### src/rtl/wb_pkg.sv
`default_nettype none
// ---------------------------------------------------------------------------
// wb_pkg : shared widths, FIFO entry type and writeback source select
// Revision 1.0
// ---------------------------------------------------------------------------
package wb_pkg;

  localparam int DATA_W = 32;
  localparam int ADDR_W = 4;

  typedef struct packed {
    logic [ADDR_W-1:0] wa;
    logic [DATA_W-1:0] data;
  } wb_entry_t;

  typedef enum logic [1:0] {
    SEL_IDLE   = 2'd0,
    SEL_ALU    = 2'd1,
    SEL_FIFO   = 2'd2,
    SEL_BYPASS = 2'd3
  } wb_sel_e;

  function automatic wb_entry_t make_entry(input logic [ADDR_W-1:0] wa,
                                           input logic [DATA_W-1:0] data);
    wb_entry_t e;
    e.wa   = wa;
    e.data = data;
    return e;
  endfunction

endpackage
`default_nettype wire

### src/rtl/wb_fifo.sv
`default_nettype none
// ---------------------------------------------------------------------------
// wb_fifo : DEPTH-entry FP result buffer, head visible combinationally
// Revision 1.0
// ---------------------------------------------------------------------------
module wb_fifo
  import wb_pkg::*;
#(
  parameter int DEPTH = 4
) (
  input  logic                   clk,
  input  logic                   reset,
  input  logic                   push,
  input  wb_entry_t              push_data,
  input  logic                   pop,
  output wb_entry_t              head,
  output logic [$clog2(DEPTH):0] count,
  output logic                   empty,
  output logic                   full
);
  localparam int PTR_W = $clog2(DEPTH);
  localparam logic [PTR_W:0] DEPTH_C = (PTR_W + 1)'(DEPTH);

  wb_entry_t        mem [DEPTH];
  logic [PTR_W-1:0] wr_ptr;
  logic [PTR_W-1:0] rd_ptr;
  logic             do_push;
  logic             do_pop;

  assign empty   = (count == '0);
  assign full    = (count == DEPTH_C);
  assign do_push = push && !full;
  assign do_pop  = pop && !empty;
  assign head    = mem[rd_ptr];

  always_ff @(posedge clk) begin
    if (do_push) begin
      mem[wr_ptr] <= push_data;
    end
  end

  // Power-of-two depth lets the pointers wrap by plain overflow.
  always_ff @(posedge clk or posedge reset) begin
    if (reset) begin
      wr_ptr <= '0;
      rd_ptr <= '0;
      count  <= '0;
    end else begin
      if (do_push) begin
        wr_ptr <= wr_ptr + 1'b1;
      end
      if (do_pop) begin
        rd_ptr <= rd_ptr + 1'b1;
      end
      case ({do_push, do_pop})
        2'b10:   count <= count + 1'b1;
        2'b01:   count <= count - 1'b1;
        default: count <= count;
      endcase
    end
  end

endmodule
`default_nettype wire

### src/rtl/wb_result_arbiter.sv
`default_nettype none
// ---------------------------------------------------------------------------
// wb_result_arbiter : merges ALU and buffered FP results onto one writeback port
// Optional WB_FP_BYPASS_EN: idle-cycle FP results skip the FIFO (1-cycle latency)
// Revision 1.0
// ---------------------------------------------------------------------------
module wb_result_arbiter
  import wb_pkg::*;
#(
  parameter int FIFO_DEPTH   = 4,
  parameter int STARVE_LIMIT = 3
) (
  input  logic                        clk,
  input  logic                        reset,
  input  logic                        alu_valid,
  input  logic [ADDR_W-1:0]           alu_wa,
  input  logic [DATA_W-1:0]           alu_result,
  output logic                        alu_stall,
  input  logic                        fp_valid,
  output logic                        fp_ready,
  input  logic [ADDR_W-1:0]           fp_wa,
  input  logic [DATA_W-1:0]           fp_result,
  output logic [ADDR_W-1:0]           WA3W,
  output logic                        RegWriteW,
  output logic [DATA_W-1:0]           ResultW,
  output logic [$clog2(FIFO_DEPTH):0] fifo_count
);
  localparam int AGE_W = $clog2(STARVE_LIMIT + 1) + 1;
  localparam logic [AGE_W-1:0] AGE_MAX = AGE_W'(STARVE_LIMIT);

  wb_sel_e          sel;
  wb_entry_t        fifo_head;
  logic             fifo_empty;
  logic             fifo_full;
  logic             fifo_push;
  logic             fifo_pop;
  logic [AGE_W-1:0] age;
  logic [AGE_W-1:0] age_next;

  wb_fifo #(
    .DEPTH (FIFO_DEPTH)
  ) u_fifo (
    .clk       (clk),
    .reset     (reset),
    .push      (fifo_push),
    .push_data (make_entry(fp_wa, fp_result)),
    .pop       (fifo_pop),
    .head      (fifo_head),
    .count     (fifo_count),
    .empty     (fifo_empty),
    .full      (fifo_full)
  );

  always_comb begin
    sel = SEL_IDLE;
    if (alu_valid && !alu_stall) begin
      sel = SEL_ALU;
    end else if (!fifo_empty) begin
      sel = SEL_FIFO;
    end
`ifdef WB_FP_BYPASS_EN
    else if (fp_valid) begin
      sel = SEL_BYPASS;
    end
`endif
  end

  // fp_ready reflects registered occupancy only; a same-cycle pop does not free a slot.
  assign fp_ready  = !fifo_full;
  assign fifo_pop  = (sel == SEL_FIFO);
  assign fifo_push = fp_valid && fp_ready && (sel != SEL_BYPASS);

  always_comb begin
    age_next = age;
    if (fifo_empty || fifo_pop) begin
      age_next = '0;
    end else if (age < AGE_MAX) begin
      age_next = age + 1'b1;
    end
  end

  always_ff @(posedge clk or posedge reset) begin
    if (reset) begin
      age       <= '0;
      alu_stall <= 1'b0;
      WA3W      <= '0;
      RegWriteW <= 1'b0;
      ResultW   <= '0;
    end else begin
      age       <= age_next;
      // The stall cycle always pops the head, so the stall self-clears after one cycle.
      alu_stall <= (age >= AGE_MAX) && !fifo_pop;
      case (sel)
        SEL_ALU: begin
          RegWriteW <= 1'b1;
          WA3W      <= alu_wa;
          ResultW   <= alu_result;
        end
        SEL_FIFO: begin
          RegWriteW <= 1'b1;
          WA3W      <= fifo_head.wa;
          ResultW   <= fifo_head.data;
        end
        SEL_BYPASS: begin
          RegWriteW <= 1'b1;
          WA3W      <= fp_wa;
          ResultW   <= fp_result;
        end
        default: begin
          RegWriteW <= 1'b0;
        end
      endcase
    end
  end

endmodule
`default_nettype wire

### config.mk
export PLATFORM = asap7
export DESIGN_NAME = wb_result_arbiter
export DESIGN_NICKNAME = d
export VERILOG_FILES = /design/src/rtl/wb_pkg.sv /design/src/rtl/wb_fifo.sv /design/src/rtl/wb_result_arbiter.sv
export SDC_FILE = /design/constraint.sdc
export NUM_CORES = 1
export LEC_CHECK = 0
export BUFFER_PORTS_ARGS = -buffer_cell BUFx2_ASAP7_75t_R
export CORE_MARGIN = 1.2
export CORE_UTILIZATION = 64
export CORNER = TC
export CTS_CLUSTER_SIZE = 10
export DETAILED_ROUTE_END_ITERATION = 10
export PLACE_DENSITY = 0.87
export SETUP_SLACK_MARGIN = 5.0
export SKIP_LAST_GASP = 1
export SYNTH_ARGS = -nofsm -noshare
export SYNTH_HDL_FRONTEND = slang
export SYNTH_HIERARCHICAL = 1
export SYNTH_MINIMUM_KEEP_SIZE = 0
export SYNTH_SLANG_ARGS = --single-unit
### constraint.sdc
# times in ps, capacitances in fF
create_clock -name clk -period 445 [get_ports clk]
set_input_delay 66.75 -clock clk [delete_from_list [all_inputs] [get_ports clk]]
set_output_delay 66.75 -clock clk [all_outputs]
set_load 0.5 [all_outputs]
==> metrics.cfg, run 1 <==
[status]
status=finished, final reports clean

[route]
via_count=9187
remaining_drc_errors=0
final_antenna_net_count=0
drt_wl_total_um=2610
drt_iter0_markers=224
wl_per_cell_um=2.03
dr.pass1.iters=4
via_per_inst=7.12

[synth]
yosys.area.top_type=DFFHQNx1
avgSynthCellArea_um2=0.132
yosys.area_share.adder_pct=0
yosys_most_used_dff=DFFHQNx1
synthTopCellsByArea=DFFHQNx1 30%, DFFASRHQNx1 13%, AO21x1 8.8%
yosysSeqAreaShare_pct=43.4
synth_top_area_share_pct=30.3
synth_most_common_cell=DFFHQNx1
syn-cell-area_um2=139
ys_ff_latch=192
synth_cell_types=27
synth_compound_area_share_pct=24.1
synthCells=1052
synth-simple-area-share_pct=22.3
synth_comb_area_leader=compound AO/OA/AOI/OAI gates
yosys_warnings=33
synthTopCellsByCount=144 x DFFHQNx1, 140 x AO21x1, 124 x INVx1
async_flop_share_pct=25.0
synthXorXnorAreaFrac_pct=0.694

[sta]
setup_viol=0
finalSetupTns_ps=0
slew_headroom_pct=34.4
rsz0062_at_grt=false
clock.fmax_mhz=2650
slew_violations=0
worstMarginPinSlew_ps=210
period_minus_slack_ps=377
period_share_pct=84.8
hold_viol_final=0
skew_ps=8.26

[final_layout]
fillerInstances=1121
utilization_pct=72.4
multiInputGateArea_um2=65.2
seq_area_um2=60.2
diodes=0
final_layout_size_suffix_gt1_share_pct=37.8
fin_nets=1247
syn_to_final_growth_pct=9.44

[clocking]
htreeDepth=4
cts_buffers=17
post_cts_resized=0
cts.path.max_buffers=2
cts_sinks=192
cts_tree=built
cts_root_buffer=BUFx4
clk_pin_slew_ps=18
clk_latency_ps=87

[placed_design]
port_buffers=117
gp_congestion=0.552
hpwl_um=1700

[worst_setup_path]
cp_max_fo=72
worst_ep_arrival_time_ps=454
endpoint_kind=register
cp_data_required_time_ps=522
path_class=reg -> reg
cp-start-kind=register

[global_route]
grt_pass1_wl_um=4210
globalRouteOverflowTotal=0
grt_usage_pct=10.8
grt_max_degree=73
grt_pass1_vias=8437

[floorplan]
die_h_um=17.1
num_io_pins=118
die_w_um=17.1
start_util_pct=66.2
dieArea_um2=293
core_area_um2=209
rows=53

[min_path]
hp-class=in -> reg

[run]
maxCapViolations=0

[pwr]
p_leak_nw=117
ir_drop_v=0.00790
cellPowerDensity_nw_per_um2=19600

-- layout by cell type (no fill, tap or decap), types with 2 or more instances in the layout --
cell / synthesis / routed
DFFASRHQNx1: 48 / 48
AND3x1: 76 / 76
BUFx3: 16 / 8
OA31x2: 35 / 35
BUFx6f: 17 / 5
DFFHQNx1: 144 / 144
INVx2: 1 / 3
AND2x2: 73 / 73
INVx1: 124 / 122
BUFx2: 40 / 120
INVx4: 0 / 3
NOR2x1: 77 / 77
OR3x1: 5 / 5
AO21x1: 140 / 140
XNOR2x2: 4 / 4
BUFx8: 0 / 4
NAND2x1: 75 / 75
TIEHIx1: 2 / 48
XOR2x2: 2 / 2
OA21x2: 39 / 39
NAND2x2: 4 / 4
BUFx10: 0 / 20
AO21x2: 42 / 42
OR2x2: 37 / 37
OA211x2: 43 / 43
-- where the power goes --
group	total, mW	switching, mW	internal [mW]	leakage [nW]
Clock	0.419	0.184	0.236	7.93
Combinational	1.45	0.680	0.770	67.1
Sequential	1.11	0.145	0.960	41.6
-- layer usage --
| metal | track usage [%] | up-vias | routed length, um |
|---|---|---|---|
| M7 | 0 | - | 0 |
| M4 | 2.85 | 79 | 255 |
| M3 | 20.5 | 572 | 1220 |
| M6 | 0 | 0 | 0 |
| M5 | 3.09 | 0 | 94 |
| M1 | - | 3615 | - |
| M2 | 26.5 | 4921 | 1040 |
-- logic make-up (layout without fill, tap and decap cells) --
logic type	count (synthesis)	count (layout)
simple gates	349	349
compound gates	300	300
buf+inv	203	289
flops	192	192
xor+xnor	6	6
other cells	2	48
-- area by class of cell --
type,count,area share [%]
Clock buffer,27,3.35
Clock inverter,5,0.288
Inverter,125,3.63
Multi-Input combinational cell,655,43.0
Sequential cell,192,39.7
Tap cell,106,2.04
Tie cell,48,1.38
Timing Repair Buffer,132,6.66
-- state kept, by name (all words and copies together) (netlist names) --
register,flops
alu_stall,1
u_fifo/rd_ptr,2
u_fifo/mem,144
WA3W,4
u_fifo/wr_ptr,2
age,3
ResultW,32
RegWriteW,1
u_fifo/count,3
-- worst paths after layout --
| kind | cells past startpoint | slack, ps | startpoint | endpoint |
|---|---|---|---|---|
| max in group asynchronous | 3 | 348 | reset | ResultW[5] |
| min in group asynchronous | 3 | 11 | reset | u_fifo/wr_ptr[0] |
| max | 9 | 68 | u_fifo/count[1] | u_fifo/mem[2][18] |
| max reg2reg | 9 | 68 | u_fifo/count[1] | u_fifo/mem[2][18] |
| min reg2reg | 2 | 65 | u_fifo/mem[1][2] | u_fifo/mem[1][2] |
| min | 2 | 5 | fp_result[0] | u_fifo/mem[0][0] |
-- repair_timing --
item,4_1_cts,5_1_grt
hold buffers,1,1
endpoints found under the hold margin,7,1
setup buffers,0,0
-- critical path, cell delays in order, from the launching register on --
cell and delay (ps):
DFFASRHQNx1 80, NAND2x2 31, NOR2x1 26, INVx1 17
AND2x2 30, AND2x2 25, OA211x2 28, BUFx6f 43
NOR2x1 28, AO21x1 27
-- per-stage QoR --
| stage | total power [mW] | instance area, um2 | setup WS, ps | hold slack (ps) | instances |
|---|---|---|---|---|---|
| after detailed placement | 2.56 | 146 | 89.0 | 64.8 | 1256 |
| after global placement | 2.54 | 146 | 97.0 | 64.6 | 1256 |
| after CTS | 2.97 | 152 | 79.1 | 3.12 | 1289 |
| after global routing | 3.07 | 152 | 54.6 | 0.00382 | 1290 |
| final | 2.98 | 152 | 67.7 | 4.72 | 1290 |
| after floorplan | 2.42 | 141 | 126 | 60.3 | 1098 |
(Power assumes the default switching activity.)
==> run 2: changes to the inputs <==
CORE_UTILIZATION = 59   (was 64)
PLACE_DENSITY = 0.82   (was 0.87)
clock period = 355 ps   (was 445 ps; I/O delays follow)
==> run 2 against run 1 <==
  * The flow now finishes with violations (setup timing)
  * Setup slack got worse by 75 ps
  * Cell count increased by 4.0%
  * Critical path depth stayed put
  * Clock skew is 1.9 ps lower
  * Non-clock buffer count grew 45
  * Wire length up 0.38%
  * Critical path type unchanged
  * Critical endpoint is now u_fifo/mem[2][32]
  * Largest cell class unchanged
  * Largest power group unchanged
  * Highest routed layer unchanged
==> metrics.cfg, run 2 (synthesis gave the netlist of run 1 again) <==
[status]
status=finished with violations
failed_checks=setup timing

[worst_setup_path]
ff2ff_setup_slack_ps=-8
r2r_end=u_fifo/mem[2][32]
path_class=reg -> reg
cp-start-kind=register
cp_data_required_time_ps=434
worst_ep_arrival_time_ps=442
cp_max_fo=56
ff2ff_path_depth=9
r2r-start=u_fifo/count[0]
endpoint_kind=register

[floorplan]
die_w_um=17.7
die_h_um=17.7
core_area_um2=231
dieArea_um2=314
num_io_pins=118
start_util_pct=60.0
rows=56

[global_route]
globalRouteOverflowTotal=0
grt_pass1_wl_um=4190
grt_usage_pct=10.0
grt_pass1_vias=8602
grt_max_degree=103

[sta]
period_share_pct=102
finalSetupTns_ps=-14.0
hold_viol_final=0
skew_ps=6.33
period_minus_slack_ps=363
worstMarginPinSlew_ps=208
timing.final.ws_setup_ps=-7.74
clock.fmax_mhz=2760
slew_headroom_pct=35.0
slew_violations=0
setup_viol=5

[route]
via_per_inst=6.90
remaining_drc_errors=0
final_antenna_net_count=0
drt_wl_total_um=2620
route.m4.wl_um=239
drt_iter0_markers=170
via_count=9255
dr.pass1.iters=3
wl_m2_um=1070
m3_length_um=1240
wl_per_cell_um=1.96

[final_layout]
mostFrequentLayoutCell=BUFx2
utilization_pct=68.1
layout_top_registers=u_fifo/mem (144), ResultW (32), WA3W (4)
final_layout_size_suffix_gt1_share_pct=40.5
syn_to_final_growth_pct=13.6
fin_nets=1292
regMostFlops=u_fifo/mem
fillerInstances=1145
final_area_um2=157
largest_register_ffs=144
final_cell_mix=156 x BUFx2, 144 x DFFHQNx1, 140 x AO21x1
fin_cells=1341
diodes=0

[min_path]
hp-class=in -> reg
worstHoldEndpoint=ResultW[28]
hold_path_depth=3
hp-start=alu_result[28]

[clocking]
cts_tree=built
htreeDepth=4
cts_sinks=192
clk_latency_ps=86
cts.path.max_buffers=2
cts_root_buffer=BUFx4
clk_pin_slew_ps=19
cts_buffers=17

[placed_design]
placed_area_um2=147
dpl_worst_slack_ps=16.2
gp_congestion=0.557
place_inst=1268
hpwl_um=1700
port_buffers=117

[run]
maxCapViolations=0

[pwr]
cellPowerDensity_nw_per_um2=24100
p_leak_nw=123
ir_drop_v=0.00930

run 2: routing by layer:
metal / vias up / global-route usage, % / share of wire [%]
M7: - / 0 / 0
M6: 0 / 0 / 0
M5: 0 / 2.48 / 2.7
M4: 78 / 2.39 / 9.1
M3: 530 / 19.6 / 47
M2: 4942 / 24.5 / 41
M1: 3705 / - / -
run 2: layout make-up:
cell class	instances	area, um2	share of cell area [%]
Multi-Input combinational cell	655	65.5	41.6
Sequential cell	192	60.2	38.2
Inverter	125	5.51	3.50
Timing Repair Buffer	177	14.3	9.10
Clock inverter	12	2.16	1.37
Tap cell	112	3.27	2.07
Tie cell	48	2.10	1.33
Clock buffer	20	4.36	2.77
run 2: how the worst max path moves through the flow:
stage / startpoint / endpoint / cells after the start
floorplan: u_fifo/count[0] / u_fifo/mem[0][12] / 9
global placement: u_fifo/count[0] / u_fifo/mem[2][15] / 9
detailed placement: u_fifo/count[0] / u_fifo/mem[2][17] / 9
CTS: u_fifo/count[0] / u_fifo/mem[0][15] / 9
global route: u_fifo/count[0] / u_fifo/mem[2][32] / 9
finish: u_fifo/count[0] / u_fifo/mem[2][32] / 9
run 2: through the flow:
stage | hold WS (ps) | total power [mW]
floorplan | 46.8 | 3.03
global placement | 64.6 | 3.21
detailed placement | 64.6 | 3.24
CTS | 4.55 | 3.78
global route | 3.29 | 3.92
finish | 6.85 | 3.79
run 2: where the power goes:
| group | internal (mW) | total (mW) | switching (mW) |
|---|---|---|---|
| registers | 1.20 | 1.37 | 0.172 |
| logic | 1.00 | 1.87 | 0.873 |
| clock network | 0.281 | 0.541 | 0.261 |
run 2: what timing repair did:
item / CTS / global route
setup buffers: 0 / 2
resized for setup: 0 / 7
hold endpoints to repair: 79 / 0
hold buffers: 39 / 0
endpoints found under the setup margin: 0 / 60
run 2: worst max-delay path, cell delays in order, from the launching register on:
cell	delay, ps
DFFASRHQNx1	80
NAND2x2	28
NOR2x2	18
INVx1	16
AND2x2	30
AND2x2	24
OA211x2	33
BUFx12f	25
NOR2x2	28
AO21x1	26
==> run 3: changes to the inputs <==
MAX_ROUTING_LAYER = M5   (was not set)
==> run 3 against run 2 <==
  * The run now ends clean
  * Critical path depth unchanged
  * Sequential cell count unchanged
  * Sequential share of layout area up 0.23 points
  * Core utilization down 0.40 points
  * Non-clock buffer count up 3
  * Critical endpoint is now u_fifo/mem[0][18]
  * Largest power group unchanged
==> metrics.cfg, run 3 (synthesis gave the netlist of run 1 again) <==
[clocking]
cts.path.max_buffers=2
cts_root_buffer=BUFx4
cts_tree=built
cts_sinks=192
cts_buffers=17
clk_latency_ps=86
clk_pin_slew_ps=18
htreeDepth=4

[final_layout]
fin_nets=1295
syn_to_final_growth_pct=12.9
diodes=0
utilization_pct=67.7
regMostFlops=u_fifo/mem
final_layout_size_suffix_gt1_share_pct=40.2
final_area_um2=156
largest_register_ffs=144
mostFrequentLayoutCell=BUFx2
layout_top_registers=u_fifo/mem (144), ResultW (32), WA3W (4)
final_cell_mix=158 x BUFx2, 144 x DFFHQNx1, 140 x AO21x1

[worst_setup_path]
path_class=reg -> reg
cpLargestDelayFamily=simple AND/OR/NAND/NOR gates
cp_data_required_time_ps=433
path_buf_inv=2
cp-start-kind=register
endpoint_kind=register
worst_path_max_delay_cell=DFFASRHQNx1
timing.critical_path.slowest_cell_delay_ps=79
worst_ep_arrival_time_ps=416
cp_max_fo=45
crit_chain=NAND2x2, NOR2x1, INVx1, AND2x2, AND2x2, OA211x2, BUFx8, NOR2x1, AO21x1

[route]
via_per_inst=6.91
final_antenna_net_count=0
drt_wl_total_um=2610
dr.pass1.iters=4
drt_iter0_markers=216
via_count=9290
remaining_drc_errors=0
wl_per_cell_um=1.94

[placed_design]
port_buffers=117
placed_area_um2=147
gp_congestion=0.601
hpwl_um=1720
dpl_worst_slack_ps=16.2

[floorplan]
die_h_um=17.7
core_area_um2=231
num_io_pins=118
dieArea_um2=314
die_w_um=17.7
start_util_pct=60.0
rows=56

[global_route]
grt_pass1_wl_um=4210
use_m2_pct=24.7
grt_usage_pct=13.1
busiest_layer=M2
grt_max_degree=75
globalRouteOverflowTotal=0
gr-usage-m4_pct=2.28
grt_pass1_vias=8611
use_m3_pct=19.2

[sta]
worstMarginPinSlew_ps=210
slew_violations=0
period_share_pct=95.2
timing.final.ws_setup_ps=16.9
setup_viol=0
period_minus_slack_ps=338
clock.fmax_mhz=2960
finalSetupTns_ps=0
hold_viol_final=0
skew_ps=6.02
slew_headroom_pct=34.5
rsz0062_at_grt=false

[pwr]
cellPowerDensity_nw_per_um2=24100
p_int_mw=2.49
power_mw=3.77
switching_share_pct=33.9
power_frac_seq_pct=36.3
ir_drop_v=0.00772
switching_power_mw=1.28
pwr-share-clk_pct=14.2
pwr-share-comb_pct=49.5
p_leak_nw=122

[status]
status=finished, final reports clean

[run]
maxCapViolations=0

[min_path]
hp-class=in -> reg

[run 3: cell type report]
cell class	count	area (um2)
repair buffers	180	14.4
tie cells	48	2.10
multi-input cells	655	65.2
clock buffers	24	4.83
flip-flops and latches	192	60.2
well taps	112	3.27
clock inverters	8	0.991
fillers	1179	74.6
inverters	125	5.51
[run 3: metrics by stage]
stage | hold WS [ps] | instances
final | 8.69 | 1344
after global routing | 4.74 | 1344
after CTS | 6.56 | 1341
after detailed placement | 64.8 | 1270
after global placement | 64.7 | 1270
after floorplan | 46.8 | 1098
[run 3: worst reg2reg max path: cells and delay by family (launching register included)]
kind,cells,stage delay [ps]
buf+inv,2,58
compound gates,2,54
simple gates,5,140
flops,1,79
[run 3: layer usage]
| layer | wire length, um | vias to the layer above |
|---|---|---|
| M5 | 85 | 0 |
| M3 | 1210 | 536 |
| M2 | 1070 | 4959 |
| M6 | 0 | 0 |
| M1 | - | 3711 |
| M4 | 238 | 84 |
| M7 | 0 | - |
[run 3: power groups by stage]
stage / registers (mW) / clock network, mW / logic, mW
finish: 1.37 / 0.537 / 1.87
global route: 1.39 / 0.557 / 1.96
CTS: 1.37 / 0.540 / 1.86
detailed placement: 1.39 / 0 / 1.84
global placement: 1.39 / 0 / 1.82
floorplan: 1.38 / 0 / 1.65
[run 3: worst paths after layout]
kind,from,end,slack (ps),depth (start not counted)
worst max-delay path,u_fifo/count[0],u_fifo/mem[0][18],17,9
worst min-delay path,alu_result[28],ResultW[28],9,3
worst max register to register,u_fifo/count[0],u_fifo/mem[0][18],17,9
worst min register to register,u_fifo/mem[3][12],u_fifo/mem[3][12],65,2
max in group asynchronous,reset,WA3W[3],272,3
min in group asynchronous,reset,u_fifo/rd_ptr[0],15,4
[run 3: repair_timing]
action | in CTS | in global routing
setup endpoints to repair | 0 | 61
gates resized for setup | 0 | 2
hold endpoints to repair | 79 | 0
hold buffers | 39 | 0
setup buffers | 0 | 3
